## src/rtl/custom_axi_ip_pkg.sv

```systemverilog
// Shared types for the custom AXI IP job engine: FSM status, operation modes
// and the command record layout used at the default widths.
package custom_axi_ip_pkg;

  localparam int unsigned CMD_DATA_W = 32;
  localparam int unsigned CMD_ITER_W = 8;

  typedef enum logic [1:0] {
    IDLE  = 2'd0,
    BUSY  = 2'd1,
    DONE  = 2'd2,
    ERROR = 2'd3
  } status_e;

  typedef enum logic [1:0] {
    MODE_INC     = 2'd0,
    MODE_INC_SAT = 2'd1,
    MODE_DEC     = 2'd2,
    MODE_RSVD    = 2'd3
  } mode_e;

  typedef struct packed {
    logic [CMD_DATA_W-1:0] data;
    logic [CMD_ITER_W-1:0] iter;
    mode_e                 mode;
  } cmd_t;

endpackage

```

## src/rtl/custom_axi_ip_cmd_fifo.sv

```systemverilog
// Synchronous command FIFO; pointers carry an extra MSB so full and empty
// can be told apart when the index bits match.
module custom_axi_ip_cmd_fifo
  import custom_axi_ip_pkg::*;
#(
  parameter int unsigned WIDTH = 42,
  parameter int unsigned DEPTH = 4
) (
  input  logic             clk_i,
  input  logic             rst_ni,
  input  logic             push_i,
  input  logic [WIDTH-1:0] data_i,
  input  logic             pop_i,
  output logic [WIDTH-1:0] data_o,
  output logic             full_o,
  output logic             empty_o
);

  localparam int unsigned AW = $clog2(DEPTH);
  localparam logic [AW:0] PTR_ONE = 1;

  logic [WIDTH-1:0] mem [DEPTH];
  logic [AW:0]      wptr_q, rptr_q;

  assign empty_o = (wptr_q == rptr_q);
  assign full_o  = (wptr_q[AW] != rptr_q[AW]) && (wptr_q[AW-1:0] == rptr_q[AW-1:0]);
  assign data_o  = mem[rptr_q[AW-1:0]];

  always_ff @(posedge clk_i or negedge rst_ni) begin
    if (!rst_ni) begin
      wptr_q <= '0;
      rptr_q <= '0;
    end else begin
      if (push_i && !full_o)  wptr_q <= wptr_q + PTR_ONE;
      if (pop_i  && !empty_o) rptr_q <= rptr_q + PTR_ONE;
    end
  end

  always_ff @(posedge clk_i) begin
    if (push_i && !full_o) mem[wptr_q[AW-1:0]] <= data_i;
  end

endmodule

```

## src/rtl/custom_axi_ip_engine.sv

```systemverilog
// Job engine: pops queued commands, iterates the selected arithmetic op and
// returns each result with an error flag over a valid/ready port.
module custom_axi_ip_engine
  import custom_axi_ip_pkg::*;
#(
  parameter int unsigned DATA_WIDTH   = 32,
  parameter int unsigned ITER_WIDTH   = 8,
  parameter int unsigned FIFO_DEPTH   = 4,
  parameter int unsigned JOBCNT_WIDTH = 16
) (
  input  logic                    clk_i,
  input  logic                    rst_ni,
  input  logic                    cmd_valid_i,
  output logic                    cmd_ready_o,
  input  logic [DATA_WIDTH-1:0]   cmd_data_i,
  input  logic [ITER_WIDTH-1:0]   cmd_iter_i,
  input  mode_e                   cmd_mode_i,
  input  logic                    abort_i,
  output logic                    res_valid_o,
  input  logic                    res_ready_i,
  output logic [DATA_WIDTH-1:0]   res_data_o,
  output logic                    res_err_o,
  output status_e                 status_o,
  output logic [JOBCNT_WIDTH-1:0] jobs_done_o
);

  localparam int unsigned CMD_W = DATA_WIDTH + ITER_WIDTH + 2;
  localparam logic [DATA_WIDTH-1:0]   DATA_ONE = 1;
  localparam logic [ITER_WIDTH-1:0]   ITER_ONE = 1;
  localparam logic [JOBCNT_WIDTH-1:0] JOB_ONE  = 1;

  logic [CMD_W-1:0]      push_word, head_word;
  logic                  fifo_full, fifo_empty, pop;
  logic [DATA_WIDTH-1:0] head_data;
  logic [ITER_WIDTH-1:0] head_iter;
  mode_e                 head_mode;

  status_e                 state_q, state_d;
  mode_e                   mode_q, mode_d;
  logic [DATA_WIDTH-1:0]   acc_q, acc_d;
  logic [ITER_WIDTH-1:0]   cnt_q, cnt_d;
  logic                    err_q, err_d;
  logic [JOBCNT_WIDTH-1:0] jobs_q, jobs_d;

  assign push_word = {cmd_data_i, cmd_iter_i, cmd_mode_i};
  assign head_data = head_word[CMD_W-1 -: DATA_WIDTH];
  assign head_iter = head_word[2 +: ITER_WIDTH];
  assign head_mode = mode_e'(head_word[1:0]);

  custom_axi_ip_cmd_fifo #(
    .WIDTH (CMD_W),
    .DEPTH (FIFO_DEPTH)
  ) u_cmd_fifo (
    .clk_i   (clk_i),
    .rst_ni  (rst_ni),
    .push_i  (cmd_valid_i),
    .data_i  (push_word),
    .pop_i   (pop),
    .data_o  (head_word),
    .full_o  (fifo_full),
    .empty_o (fifo_empty)
  );

  always_ff @(posedge clk_i or negedge rst_ni) begin
    if (!rst_ni) begin
      state_q <= IDLE;
      mode_q  <= MODE_INC;
      acc_q   <= '0;
      cnt_q   <= '0;
      err_q   <= 1'b0;
      jobs_q  <= '0;
    end else begin
      state_q <= state_d;
      mode_q  <= mode_d;
      acc_q   <= acc_d;
      cnt_q   <= cnt_d;
      err_q   <= err_d;
      jobs_q  <= jobs_d;
    end
  end

  always_comb begin
    state_d = state_q;
    mode_d  = mode_q;
    acc_d   = acc_q;
    cnt_d   = cnt_q;
    err_d   = err_q;
    jobs_d  = jobs_q;
    pop     = 1'b0;
    case (state_q)
      IDLE: begin
        if (!fifo_empty) begin
          pop     = 1'b1;
          acc_d   = head_data;
          cnt_d   = head_iter;
          mode_d  = head_mode;
          err_d   = 1'b0;
          state_d = (head_iter != '0) ? BUSY : DONE;
        end
      end
      BUSY: begin
        if (abort_i) begin
          state_d = ERROR;
          err_d   = 1'b1;
        end else if ((mode_q == MODE_RSVD) || (mode_q == MODE_DEC && acc_q == '0)) begin
          state_d = ERROR;
          err_d   = 1'b1;
        end else begin
          // err_q doubles as the sticky saturation flag until the job ends
          case (mode_q)
            MODE_INC_SAT: begin
              if (acc_q == '1) err_d = 1'b1;
              else             acc_d = acc_q + DATA_ONE;
            end
            MODE_DEC: acc_d = acc_q - DATA_ONE;
            default:  acc_d = acc_q + DATA_ONE;
          endcase
          cnt_d = cnt_q - ITER_ONE;
          if (cnt_q == ITER_ONE) state_d = DONE;
        end
      end
      default: begin
        if (res_ready_i) begin
          state_d = IDLE;
          jobs_d  = jobs_q + JOB_ONE;
        end
      end
    endcase
  end

  assign cmd_ready_o = !fifo_full;
  assign res_valid_o = (state_q == DONE) || (state_q == ERROR);
  assign res_data_o  = acc_q;
  assign res_err_o   = err_q;
  assign status_o    = state_q;
  assign jobs_done_o = jobs_q;

endmodule

```

## config.mk

```make
export PLATFORM = asap7
export DESIGN_NAME = custom_axi_ip_engine
export DESIGN_NICKNAME = d
export VERILOG_FILES = /design/src/rtl/custom_axi_ip_pkg.sv /design/src/rtl/custom_axi_ip_cmd_fifo.sv /design/src/rtl/custom_axi_ip_engine.sv
export SDC_FILE = /design/constraint.sdc
export NUM_CORES = 1
export LEC_CHECK = 0
export BUFFER_PORTS_ARGS = -buffer_cell BUFx4_ASAP7_75t_R
export CORE_ASPECT_RATIO = 0.5
export CORE_UTILIZATION = 50
export CORNER = TC
export CTS_BUF_LIST = BUFx16f_ASAP7_75t_R
export DETAILED_ROUTE_END_ITERATION = 10
export PLACE_DENSITY = 0.71
export SYNTH_ARGS = -nofsm -noshare
export SYNTH_HDL_FRONTEND = slang
export SYNTH_SLANG_ARGS = --single-unit
```

## constraint.sdc

```tcl
# times in ps, capacitances in fF
create_clock -name clk_i -period 690 [get_ports clk_i]
set_input_delay 207 -clock clk_i [delete_from_list [all_inputs] [get_ports clk_i]]
set_output_delay 207 -clock clk_i [all_outputs]
set_load 1 [all_outputs]
```

# Yosys cells after proc, flatten, opt, wreduce, memory -nomap -nowiden
# Memory sizes are Yosys's and may differ from the RTL's.
# Index checks and enable logic that the tools add are counted.
[totals] regBits=67 mem_bits_rw=168 inputBits=47 elab_cells=82 n_memories=1
[classes] addsub=6 eq_ne=18 muxes=27 bitwise=2 reduce_logical=20
[memory_table] memory="u_cmd_fifo.mem" depth=4 word_bits=42 rd=1 rd_clocked_by_memory_dff=0 write_ports=1 line="custom_axi_ip_cmd_fifo.sv:22" text="logic [WIDTH-1:0] mem [DEPTH];"
[op_table] op="32-bit two-way mux" count=4
[op_table] op="32-bit case mux with 2 select lines" count=2
[op_table] op="32-bit by 1-bit adder with 32-bit output, second input constant" count=1
[op_table] op="32-bit equality test, second input constant" count=1
[op_table] op="32-bit zero test" count=1
[op_table] op="32-bit by 1-bit subtractor with 32-bit output, second input constant" count=1
[op_table] op="8-bit two-way mux" count=3
[op_table] op="16-bit by 1-bit adder with 16-bit output, second input constant" count=1
[op_table] op="8-bit case mux with 2 select lines" count=1
[op_table] op="2-bit two-way mux" count=6
[op_table] op="1-bit two-way mux" count=9
[op_table] op="2-bit equality test, second input constant" count=4
[op_table] op="8-bit by 1-bit equality test with 1-bit output, second input constant" count=1
[op_table] op="4-bit != test, second input constant" count=2
[op_table] op="4-bit AND reduction" count=2
[op_table] op="8-bit nonzero test" count=1
[op_table] op="8-bit by 1-bit subtractor with 8-bit output, second input constant" count=1
[op_table] op="3-bit by 1-bit adder with 3-bit output, second input constant" count=2
[op_table] op="2-bit != test, second input constant" count=3
[op_table] op="5-bit AND reduction" count=1
[op_table] op="2-bit by 1-bit equality test with 1-bit output, second input constant" count=2
[op_table] op="1-bit logical AND" count=4
[op_table] op="4-bit by 3-bit != test with 1-bit output, second input constant" count=1
[op_table] op="2-bit case mux with 2 select lines" count=1
[op_table] op="14 further kinds" count=18

# Longest topological paths before layout
# Gate-level depths: netlist of the first run.
[depth] depth_word=6 depth_mapped=15

# Modules after synthesis
# Synthesis of the first run repeated with hierarchy kept, for this count alone.
[unflattened] hier_cells=1637 hier_area_um2=202.020
[by_module_without_submodules] module="custom_axi_ip_cmd_fifo" n_inst=1 cells_each=963 area_per_inst_um2=117.719 seq_area_each_um2=51.263
[by_module_without_submodules] module="custom_axi_ip_engine" n_inst=1 cells_each=674 area_per_inst_um2=84.302 seq_area_each_um2=23.124

# Worst setup path before layout of the first run
# No wires, ideal clock.
[synth_timing] path_kind="register to register" startpoint="reg mode_q[1]" endpoint="reg acc_q[26] (netlist: res_data_o[26])" setup_time_ps=20.4 arrival_time_ps=545.2 slack_ps=124.4 stages_incl_launch_ff=16 path_buffers=3 path_cell_list="DFFASRHQNx1 INVx2 NAND2x1 INVx1 BUFx2 BUFx2 BUFx2 FAx1 AND5x1 OR5x1 AO222x2 OR2x2 OR4x1 AND2x2 OAI22x1 AO22x1"
[synth_between] elab_chain_len=5 elab_cells_between_ends=12 cone_classes="eq/ne (5); mux (4); reduce/logical (3)"
[synth_rtl] item="from (decl)" line="custom_axi_ip_engine.sv:39" text="mode_e mode_q, mode_d;"
[synth_rtl] item="from (signal assigned)" line="custom_axi_ip_engine.sv:74" text="mode_q <= mode_d;"
[synth_rtl] item="2-bit equality test / 2-bit by 1-bit equality test with 1-bit output (equally long branches)" line="custom_axi_ip_engine.sv:105, custom_axi_ip_engine.sv:110"
[synth_rtl] item="32-bit case mux with 2 select lines / 1-bit logical AND (equally long branches)" line="custom_axi_ip_engine.sv:110, custom_axi_ip_engine.sv:105"
[synth_rtl] item="32-bit two-way mux / 1-bit logical OR (equally long branches)" line="custom_axi_ip_engine.sv:105" text="end else if ((mode_q == MODE_RSVD) || (mode_q == MODE_DEC && acc_q == '0)) begin"
[synth_rtl] item="32-bit two-way mux / 2-bit != test (equally long branches)"
[synth_rtl] item="32-bit case mux with 2 select lines / 5-bit AND reduction (equally long branches)"
[synth_rtl] item="to (signal assigned)" line="custom_axi_ip_engine.sv:68" text="acc_q <= '0;"
[synth_rtl] item="to (signal assigned)" line="custom_axi_ip_engine.sv:75" text="acc_q <= acc_d;"
[synth_rtl] item="to (decl)" line="custom_axi_ip_engine.sv:40" text="logic [DATA_WIDTH-1:0] acc_q, acc_d;"
# Parallel ways exist; a longest one is shown, timed or not. The select of a mux whose other input is x is not followed.
# A chain may end at the register's enable or synchronous reset.

# Worst setup path in the final report of the first run
[layout_timing] startpoint="in abort_i" endpoint="reg acc_q[0] (netlist: res_data_o[0])"
[layout_between] elab_chain_len=2
[layout_rtl] item="from (decl)" line="custom_axi_ip_engine.sv:18" text="input logic abort_i,"
[layout_rtl] item="2-bit != test (no line)"
[layout_rtl] item="5-bit AND reduction (no line)"
# No other way between the ends.

==> results.py, run 1 <==
metrics = {
    "worst_setup_path": {
        "r2r_setup_slack_ps": 149,
        "critPathRequiredTime_ps": 750,
        "worst_setup_path_end_kind": "flop",
        "arrival_ps": 617,
        "crit_path_start_kind": "primary input",
        "critical_path_class": "in2reg",
        "critPathMaxFanout": 19,
    },
    "sta": {
        "max_freq_mhz": 1790,
        "min_period_ps": 558,
        "setup_tns_ps": 0,
        "finalMaxSlewViolations": 0,
        "hold_violations": 0,
        "finalSetupViolCount": 0,
        "skew_ps": 7.69,
        "worst_pin_slew_ps": 240,
        "period_share": 0.808,
        "hold_ws_ps": 64.7,
        "rsz0062_at_grt": "false",
        "setup_ws_ps": 132,
        "max_slew_margin": 0.251,
    },
    "floorplan": {
        "core_area_um2": 387,
        "rows": 51,
        "ios": 100,
        "dieHeight_um": 16.1,
        "start_util": 0.511,
        "die-area_um2": 483,
        "die_w_um": 30.1,
    },
    "flow_run": {
        "maxCapViolCount": 0,
    },
    "finish": {
        "layout_commonest_cell": "AO21x1",
        "final_util": 0.548,
        "finalNonFillerCells": 1766,
        "final_area_um2": 212,
        "drive_gt1_frac": 0.233,
        "diodes": 0,
        "final_cell_mix": "AO21x1, NOR2x1, DFFHQNx1",
        "nNetsFinal": 1678,
        "fill_cells": 1922,
        "syn2layout_area_growth_pct": 7.37,
    },
    "synthesis": {
        "yosys_warnings": 1,
        "synth.avg_cell_area_um2": 0.127,
        "synth_area_um2": 198,
        "yosysSeqAreaShare": 0.377,
        "ys_ff_latch": 235,
        "synth_cells": 1560,
        "netlist-cell-type-count": 40,
    },
    "detailed_routing": {
        "drt_iter0_drc": 460,
        "wl_per_cell_um": 2.53,
        "firstDrtPassIters": 4,
        "drt-total-wl_um": 4460,
        "drcViolationCount": 0,
        "viasPerCell": 8.29,
        "via_count": 14639,
        "antenna_left": 0,
    },
    "place": {
        "numPortBuffers": 99,
        "gp_congestion": 0.588,
        "post_dp_cell_area_um2": 207,
        "dpl_worst_slack_ps": 83.0,
        "place_inst": 1742,
        "dp.final_hpwl_um": 3000,
    },
    "grt": {
        "grt_pass1_vias": 12987,
        "grt_max_degree": 122,
        "gr-total-overflow": 0,
        "grt_pass1_wl_um": 6890,
        "track_usage": 0.109,
    },
    "power_and_ir_drop": {
        "pwr-share-comb": 0.546,
        "intPower_mw": 1.68,
        "power_frac_seq": 0.350,
        "power_density_mw_per_mm2": 13400,
        "power_switching_mw": 1.16,
        "p_leak_nw": 159,
        "swShare": 0.408,
        "p_total_mw": 2.84,
        "p_clk_frac": 0.104,
        "max-vdd-ir-drop_mv": 3.97,
    },
    "cts": {
        "clk_latency_ps": 70,
        "cts.sinks": 235,
        "cts.path.max_buffers": 3,
        "cts_resized": 0,
        "cts_root_buffer": "BUFx16f",
        "cts_hold_repair.buffers": 0,
        "post-cts-setup-buffer-count": 0,
        "clk_pin_slew_ps": 17,
        "cts_buffers": 14,
        "htreeDepth": 1,
        "cts_tree": "built",
    },
    "hold_path": {
        "min-delay-path-class": "reg2reg",
    },
    "run_status": {
        "status": "finished, final reports clean",
    },
}
[routing by layer]
layer	GRT usage	part of all wire	routed length [um]	vias to the layer above
M1	-	-	-	5435
M2	0.272	0.38	1700	8035
M3	0.214	0.47	2100	1023
M4	0.0273	0.12	527	146
M5	0.0204	0.031	137	0
M6	0	0	0	0
M7	0	0	0	-
[worst max-delay path, cell delays in order]
cell,delay (ps)
BUFx4,23
INVx1,15
AND4x1,35
AO32x1,31
OR3x1,68
OAI21x1,93
BUFx3,59
OR3x1,35
OA211x2,38
[power by group through the flow]
stage,sequential [mW],clock (mW),combinational [mW]
final,0.991,0.296,1.55
after global routing,1.00,0.309,1.62
after CTS,0.988,0.297,1.54
after detailed placement,1.00,0,1.53
after global placement,0.995,0,1.51
after floorplan,0.921,0,1.39
[flip-flops by register name (all words and copies together) (netlist names)]
name and cells:
cnt_q 8, jobs_done_o 16, mode_q 2, res_data_o 32
res_err_o 1, status_o 2, u_cmd_fifo.mem 168, u_cmd_fifo.rptr_q 3
u_cmd_fifo.wptr_q 3
[worst paths after layout]
| kind | end | start | depth (start not counted) |
|---|---|---|---|
| min in group asynchronous | u_cmd_fifo.wptr_q[1]$_DFFE_PN0P_ | rst_ni | 1 |
| max in group asynchronous | res_data_o[11]$_DFFE_PN0P_ | rst_ni | 1 |
| min reg2reg | jobs_done_o[14]$_DFFE_PN0P_ | jobs_done_o[14]$_DFFE_PN0P_ | 1 |
| max | res_data_o[0]$_DFFE_PN0P_ | abort_i | 9 |
| min | jobs_done_o[14]$_DFFE_PN0P_ | jobs_done_o[14]$_DFFE_PN0P_ | 1 |
| max reg2reg | res_data_o[0]$_DFFE_PN0P_ | status_o[0]$_DFFE_PN0P_ | 9 |
[cell type report]
| type | count | area (um2) | area share |
|---|---|---|---|
| clock buffer | 14 | 4.49 | 0.0212 |
| tap | 128 | 3.73 | 0.0176 |
| inverter | 137 | 6.01 | 0.0283 |
| clock inverter | 10 | 1.01 | 0.00474 |
| sequential | 235 | 74.4 | 0.351 |
| timing repair buffer | 118 | 12.0 | 0.0566 |
| multi-input combinational | 1057 | 108 | 0.507 |
| tie | 67 | 2.93 | 0.0138 |
[cells in the mapped netlist]
| master | number | area, um2 |
|---|---|---|
| DFFASRHQNx1 | 67 | 25.4 |
| AND4x1 | 25 | 2.55 |
| OAI22x1 | 8 | 1.17 |
| INVx1 | 136 | 5.95 |
| AO22x1 | 18 | 2.36 |
| NAND2x1 | 91 | 7.96 |
| OR3x1 | 57 | 4.99 |
| AO221x1 | 1 | 0.146 |
| AND2x2 | 34 | 2.97 |
| INVx2 | 1 | 0.0583 |
| AND5x1 | 7 | 0.816 |
| OA22x2 | 3 | 0.437 |
| AOI221x1 | 2 | 0.408 |
| AND3x1 | 29 | 2.54 |
| OA21x2 | 45 | 4.59 |
| NOR3x1 | 1 | 0.160 |
| OR5x1 | 16 | 1.87 |
| AO31x2 | 1 | 0.233 |
| OA31x2 | 8 | 1.75 |
| NOR2x1 | 183 | 16.0 |
| AO222x2 | 4 | 0.700 |
| AOI21x1 | 21 | 2.45 |
| BUFx2 | 124 | 9.04 |
| XNOR2x1 | 1 | 0.175 |
| DFFHQNx1 | 168 | 49.0 |
| BUFx3 | 6 | 0.525 |
| NAND3x1 | 11 | 1.76 |
| AO32x1 | 7 | 0.816 |
| AO211x2 | 15 | 3.50 |
| OR2x2 | 34 | 2.97 |
| OR4x1 | 30 | 3.06 |
| TIEHIx1 | 1 | 0.0437 |
| AOI22x1 | 1 | 0.146 |
| FAx1 | 1 | 0.204 |
| XNOR2x2 | 26 | 4.17 |
| OA211x2 | 72 | 8.40 |
| AO21x1 | 260 | 22.7 |
| AOI211x1 | 3 | 0.525 |
| OAI21x1 | 41 | 4.78 |
| XOR2x2 | 1 | 0.160 |
[kinds of logic after synthesis]
kind of cell | after synthesis | synth area share
AO/OA/AOI/OAI | 510 | 0.279
XOR/XNOR | 28 | 0.0228
adder cells (fa/ha/maj) | 1 | 0.00103
buffers and inverters | 267 | 0.0788
flip-flops | 235 | 0.377
other | 1 | 0.000221
AND/OR/NAND/NOR | 518 | 0.241
Power figures use the tool's default switching activity.
==> inputs of run 2 (changes only) <==
- ABC_AREA: default -> 1
- PLACE_DENSITY: 0.71 -> 0.73
- clock period: 690 -> 460 ps (I/O delays scaled with it)
==> results.py, run 2 <==
metrics = {
    "run_status": {
        "status": "complete, but fails checks",
        "violations": "max-slew violations",
    },
    "floorplan": {
        "start_util": 0.509,
        "rows": 52,
        "die-area_um2": 496,
        "core_area_um2": 400,
        "ios": 100,
        "die_w_um": 30.5,
        "dieHeight_um": 16.3,
    },
    "cts": {
        "clk_pin_slew_ps": 18,
        "cts_root_buffer": "BUFx16f",
        "post-cts-setup-buffer-count": 0,
        "clk_latency_ps": 73,
        "cts_resized": 0,
        "cts_hold_repair.buffers": 0,
        "htreeDepth": 1,
        "cts.sinks": 235,
        "cts.path.max_buffers": 3,
        "cts_buffers": 14,
        "cts_tree": "built",
    },
    "detailed_routing": {
        "wl_per_cell_um": 2.23,
        "antenna_left": 0,
        "firstDrtPassIters": 4,
        "drcViolationCount": 0,
        "viasPerCell": 7.43,
        "via_count": 13937,
        "drt_iter0_drc": 296,
        "drt-total-wl_um": 4190,
    },
    "synthesis": {
        "synth.most_common_cell": "AO21x1",
        "synth_commonest_cells": "AO21x1, INVx1, NAND2x1",
        "synth_comb_area_leader": "compound AO/OA/AOI/OAI gates",
        "synth_area_leader_cell": "DFFHQNx1",
        "synth_adder_area_share": 0.00100,
        "synth.avg_cell_area_um2": 0.126,
        "synth_area_um2": 203,
        "async_reset_ff_frac": 0.285,
        "synth_cells": 1619,
        "netlist-cell-type-count": 41,
        "netlist.area_leader.share": 0.241,
        "yosys_warnings": 1,
        "yosysSeqAreaShare": 0.366,
        "synth_compound_area_frac": 0.274,
        "synthSimpleGateAreaFrac": 0.216,
        "synth_xor_area_frac": 0.0602,
        "synth_area_leaders": "DFFHQNx1, DFFASRHQNx1, AO21x1",
        "synth-main-ff-cell": "DFFHQNx1",
        "ys_ff_latch": 235,
    },
    "sta": {
        "max_freq_mhz": 2200,
        "hold_violations": 0,
        "finalSetupViolCount": 0,
        "min_period_ps": 455,
        "setup_tns_ps": 0,
        "period_share": 0.989,
        "finalMaxSlewViolations": 28,
        "rsz0062_at_grt": "false",
        "worst_pin_slew_ps": 345,
        "skew_ps": 7.69,
        "max_slew_margin": -0.0779,
    },
    "worst_setup_path": {
        "crit_buf_inv": 1,
        "worstPathCellList": "XOR2x2 > NOR2x1 > NAND2x2 > AND3x1 > NAND2x1 > BUFx6f > NAND2x1 > OA21x2",
        "cp_slowest_stage_delay_ps": 90,
        "crit_path_start_kind": "flop",
        "critical_path_class": "reg2reg",
        "crit_family": "simple AND/OR/NAND/NOR gates",
        "slowest_stage": "DFFASRHQNx1",
        "critPathRequiredTime_ps": 513,
        "arrival_ps": 508,
        "worst_setup_path_end_kind": "flop",
        "path_common_cell": "NAND2x1",
        "critPathMaxFanout": 84,
    },
    "finish": {
        "largest_reg_flops": 168,
        "drive_gt1_frac": 0.242,
        "layout_commonest_cell": "AO21x1",
        "diodes": 0,
        "nNetsFinal": 1786,
        "syn2layout_area_growth_pct": 9.17,
        "final_cell_mix": "AO21x1, INVx1, NAND2x1",
        "fill_cells": 2241,
        "final_util": 0.555,
    },
    "power_and_ir_drop": {
        "max-vdd-ir-drop_mv": 5.86,
        "power_density_mw_per_mm2": 20700,
        "p_leak_nw": 170,
    },
    "place": {
        "numPortBuffers": 99,
        "gp_congestion": 0.594,
        "dp.final_hpwl_um": 2950,
    },
    "grt": {
        "grt_pass1_wl_um": 6520,
        "gr-total-overflow": 0,
        "grt_pass1_vias": 12514,
        "grt_max_degree": 86,
        "track_usage": 0.101,
    },
    "hold_path": {
        "min-delay-path-class": "reg2reg",
    },
    "flow_run": {
        "maxCapViolCount": 0,
    },
}
==> run 2: final cells by class <==
type / instances / area [um2] / area share
multi-input cells: 1084 / 112 / 0.505
clock buffers: 14 / 4.49 / 0.0202
clock inverters: 10 / 1.57 / 0.00710
well taps: 131 / 3.82 / 0.0172
inverters: 210 / 9.42 / 0.0424
repair buffers: 126 / 13.3 / 0.0599
flip-flops and latches: 235 / 74.4 / 0.335
tie cells: 67 / 2.93 / 0.0132
==> run 2: kinds of logic (layout without fill, tap and decap cells) <==
kind of cell,count (synthesis),after routing
flops,235,235
compound gates,537,537
xor+xnor,76,76
simple gates,470,470
other cells,1,67
fa+ha+maj,1,1
buf+inv,299,360
==> run 2: path summary, 6_finish.rpt <==
kind | cells past startpoint | from | end | slack (ps)
worst min register to register | 1 | jobs_done_o[11]$_DFFE_PN0P_ | jobs_done_o[11]$_DFFE_PN0P_ | 62
worst max-delay path | 8 | u_cmd_fifo.rptr_q[1]$_DFFE_PN0P_ | u_cmd_fifo.mem[2][20]$_DFFE_PP_ | 5
worst min-delay path | 1 | jobs_done_o[11]$_DFFE_PN0P_ | jobs_done_o[11]$_DFFE_PN0P_ | 62
max in group asynchronous | 1 | rst_ni | res_data_o[13]$_DFFE_PN0P_ | 305
min in group asynchronous | 1 | rst_ni | res_data_o[28]$_DFFE_PN0P_ | 93
worst max register to register | 8 | u_cmd_fifo.rptr_q[1]$_DFFE_PN0P_ | u_cmd_fifo.mem[2][20]$_DFFE_PP_ | 5
==> run 2: report_power, final <==
part | internal [mW] | switching, mW | total, mW
sequential | 1.12 | 0.237 | 1.35
combinational | 1.28 | 1.50 | 2.78
clock | 0.224 | 0.232 | 0.457
==> run 2: metrics by stage <==
step                      cells  area (um2)  hold slack [ps]  worst slack, ps  power, mW
after floorplan            1685         206             59.3             1.49       3.76
after global placement     1853         216             62.7             7.04       4.13
after detailed placement   1853         216             61.5             4.56       4.14
after CTS                  1877         222             62.0             42.4       4.59
after global routing       1877         222             62.7             26.7       4.76
final                      1877         222             62.0             5.18       4.60
==> run 2: per-layer routing <==
metal | up-vias | wire [um] | GRT usage
M5 | 0 | 124 | 0.0172
M1 | 5442 | - | -
M6 | 0 | 0 | 0
M3 | 706 | 1930 | 0.197
M7 | - | 0 | 0
M4 | 120 | 398 | 0.0197
M2 | 7669 | 1740 | 0.260
==> inputs of run 3 (changes only) <==
- PLACE_DENSITY: 0.73 -> 0.71
- clock period: 460 -> 570 ps (I/O delays scaled with it)
==> results.py, run 3 (synthesis results as in run 2) <==
metrics = {
    "run_status": {
        "status": "finished, final reports clean",
    },
    "floorplan": {
        "dieHeight_um": 16.3,
        "ios": 100,
        "die-area_um2": 496,
        "start_util": 0.509,
        "core_area_um2": 400,
        "die_w_um": 30.5,
        "rows": 52,
    },
    "detailed_routing": {
        "drt_iter0_drc": 249,
        "antenna_left": 0,
        "wl_per_cell_um": 2.24,
        "drt-total-wl_um": 4190,
        "drcViolationCount": 0,
        "viasPerCell": 7.44,
        "firstDrtPassIters": 4,
        "via_count": 13929,
    },
    "worst_setup_path": {
        "crit_path_start_kind": "flop",
        "worst_setup_path_end_kind": "flop",
        "critical_path_class": "reg2reg",
        "critPathRequiredTime_ps": 618,
        "arrival_ps": 521,
        "critPathMaxFanout": 20,
        "r2r_cells": 11,
    },
    "sta": {
        "period_share": 0.829,
        "skew_ps": 8.27,
        "finalSetupViolCount": 0,
        "setup_tns_ps": 0,
        "max_slew_margin": 0.00501,
        "min_period_ps": 472,
        "finalMaxSlewViolations": 0,
        "worst_pin_slew_ps": 318,
        "hold_violations": 0,
        "rsz0062_at_grt": "false",
        "setup_ws_ps": 97.7,
        "max_freq_mhz": 2120,
    },
    "grt": {
        "gr-total-overflow": 0,
        "grt_pass1_vias": 12536,
        "track_usage": 0.102,
        "grt_max_degree": 86,
        "grt_pass1_wl_um": 6550,
    },
    "place": {
        "dpl_worst_slack_ps": 59.5,
        "post_dp_cell_area_um2": 215,
        "gp_congestion": 0.576,
        "dp.final_hpwl_um": 2970,
        "numPortBuffers": 99,
    },
    "cts": {
        "cts_resized": 0,
        "cts_hold_repair.buffers": 0,
        "cts.path.max_buffers": 3,
        "post-cts-setup-buffer-count": 0,
        "cts_buffers": 14,
        "cts.sinks": 235,
        "cts_tree": "built",
        "clk_pin_slew_ps": 19,
        "clk_latency_ps": 72,
        "cts_root_buffer": "BUFx16f",
        "htreeDepth": 1,
    },
    "power_and_ir_drop": {
        "p_leak_nw": 168,
        "power_density_mw_per_mm2": 16700,
        "max-vdd-ir-drop_mv": 5.05,
    },
    "finish": {
        "drive_gt1_frac": 0.240,
        "diodes": 0,
        "final_area_um2": 221,
        "largest_reg_flops": 168,
        "layout_commonest_cell": "AO21x1",
        "fill_cells": 2155,
        "nNetsFinal": 1780,
        "final_cell_mix": "AO21x1, INVx1, NAND2x1",
        "syn2layout_area_growth_pct": 8.69,
    },
    "hold_path": {
        "min-delay-path-class": "reg2reg",
        "holdPathStages": 1,
    },
    "flow_run": {
        "maxCapViolCount": 0,
    },
}
[run 3: area by class of cell]
type                    instances  area, um2  area share
inverters                     210       9.40      0.0426
repair buffers                120       12.4      0.0562
clock buffers                  15       4.81      0.0218
tie cells                      67       2.93      0.0133
multi-input cells            1084        112       0.507
well taps                     131       3.82      0.0173
flip-flops and latches        235       74.4       0.337
clock inverters                 9       1.18     0.00535
[run 3: path summary, 6_finish.rpt]
| path | startpoint | endpoint | slack (ps) |
|---|---|---|---|
| max in group asynchronous | rst_ni | jobs_done_o[13]$_DFFE_PN0P_ | 390 |
| hold reg to reg | jobs_done_o[11]$_DFFE_PN0P_ | jobs_done_o[11]$_DFFE_PN0P_ | 64 |
| hold / removal | jobs_done_o[11]$_DFFE_PN0P_ | jobs_done_o[11]$_DFFE_PN0P_ | 64 |
| min in group asynchronous | rst_ni | res_data_o[30]$_DFFE_PN0P_ | 128 |
| setup reg to reg | mode_q[0]$_DFFE_PN0P_ | res_data_o[16]$_DFFE_PN0P_ | 98 |
| setup / recovery | mode_q[0]$_DFFE_PN0P_ | res_data_o[16]$_DFFE_PN0P_ | 98 |
[run 3: report_power, final]
group / internal [mW] / switching [mW] / leakage (nW) / total [mW]
Combinational: 1.03 / 1.21 / 110 / 2.23
Sequential: 0.902 / 0.191 / 49.9 / 1.09
Clock: 0.190 / 0.183 / 8.59 / 0.373
Total: 2.12 / 1.58 / 168 / 3.70
[run 3: worst max-delay path, cell delays in order (launching register included)]
cell,delay [ps]
DFFASRHQNx1,88
NAND2x2,67
INVx2,45
FAx1,59
NOR3x1,37
AOI21x1,25
NOR2x1,23
AOI21x1,32
OAI21x1,23
AOI21x1,19
OAI21x1,16
AOI21x1,14
[run 3: metrics by stage]
stage          power [mW]  cells  utilization  hold WS, ps
6_report             3.70   1871        0.553         64.2
5_1_grt              3.84   1871        0.553         65.7
4_1_cts              3.70   1871        0.553         63.6
3_5_place_dp         3.33   1847        0.538         62.9
3_3_place_gp         3.32   1847        0.538         63.2
2_1_floorplan        3.03   1685            -         59.3
[run 3: routing by layer]
layer / vias to the layer above / wire, um / GRT usage
M1: 5429 / - / -
M3: 672 / 1940 / 0.197
M5: 0 / 95 / 0.0144
M6: 0 / 0 / 0
M4: 115 / 414 / 0.0217
M7: - / 0 / 0
M2: 7713 / 1740 / 0.263
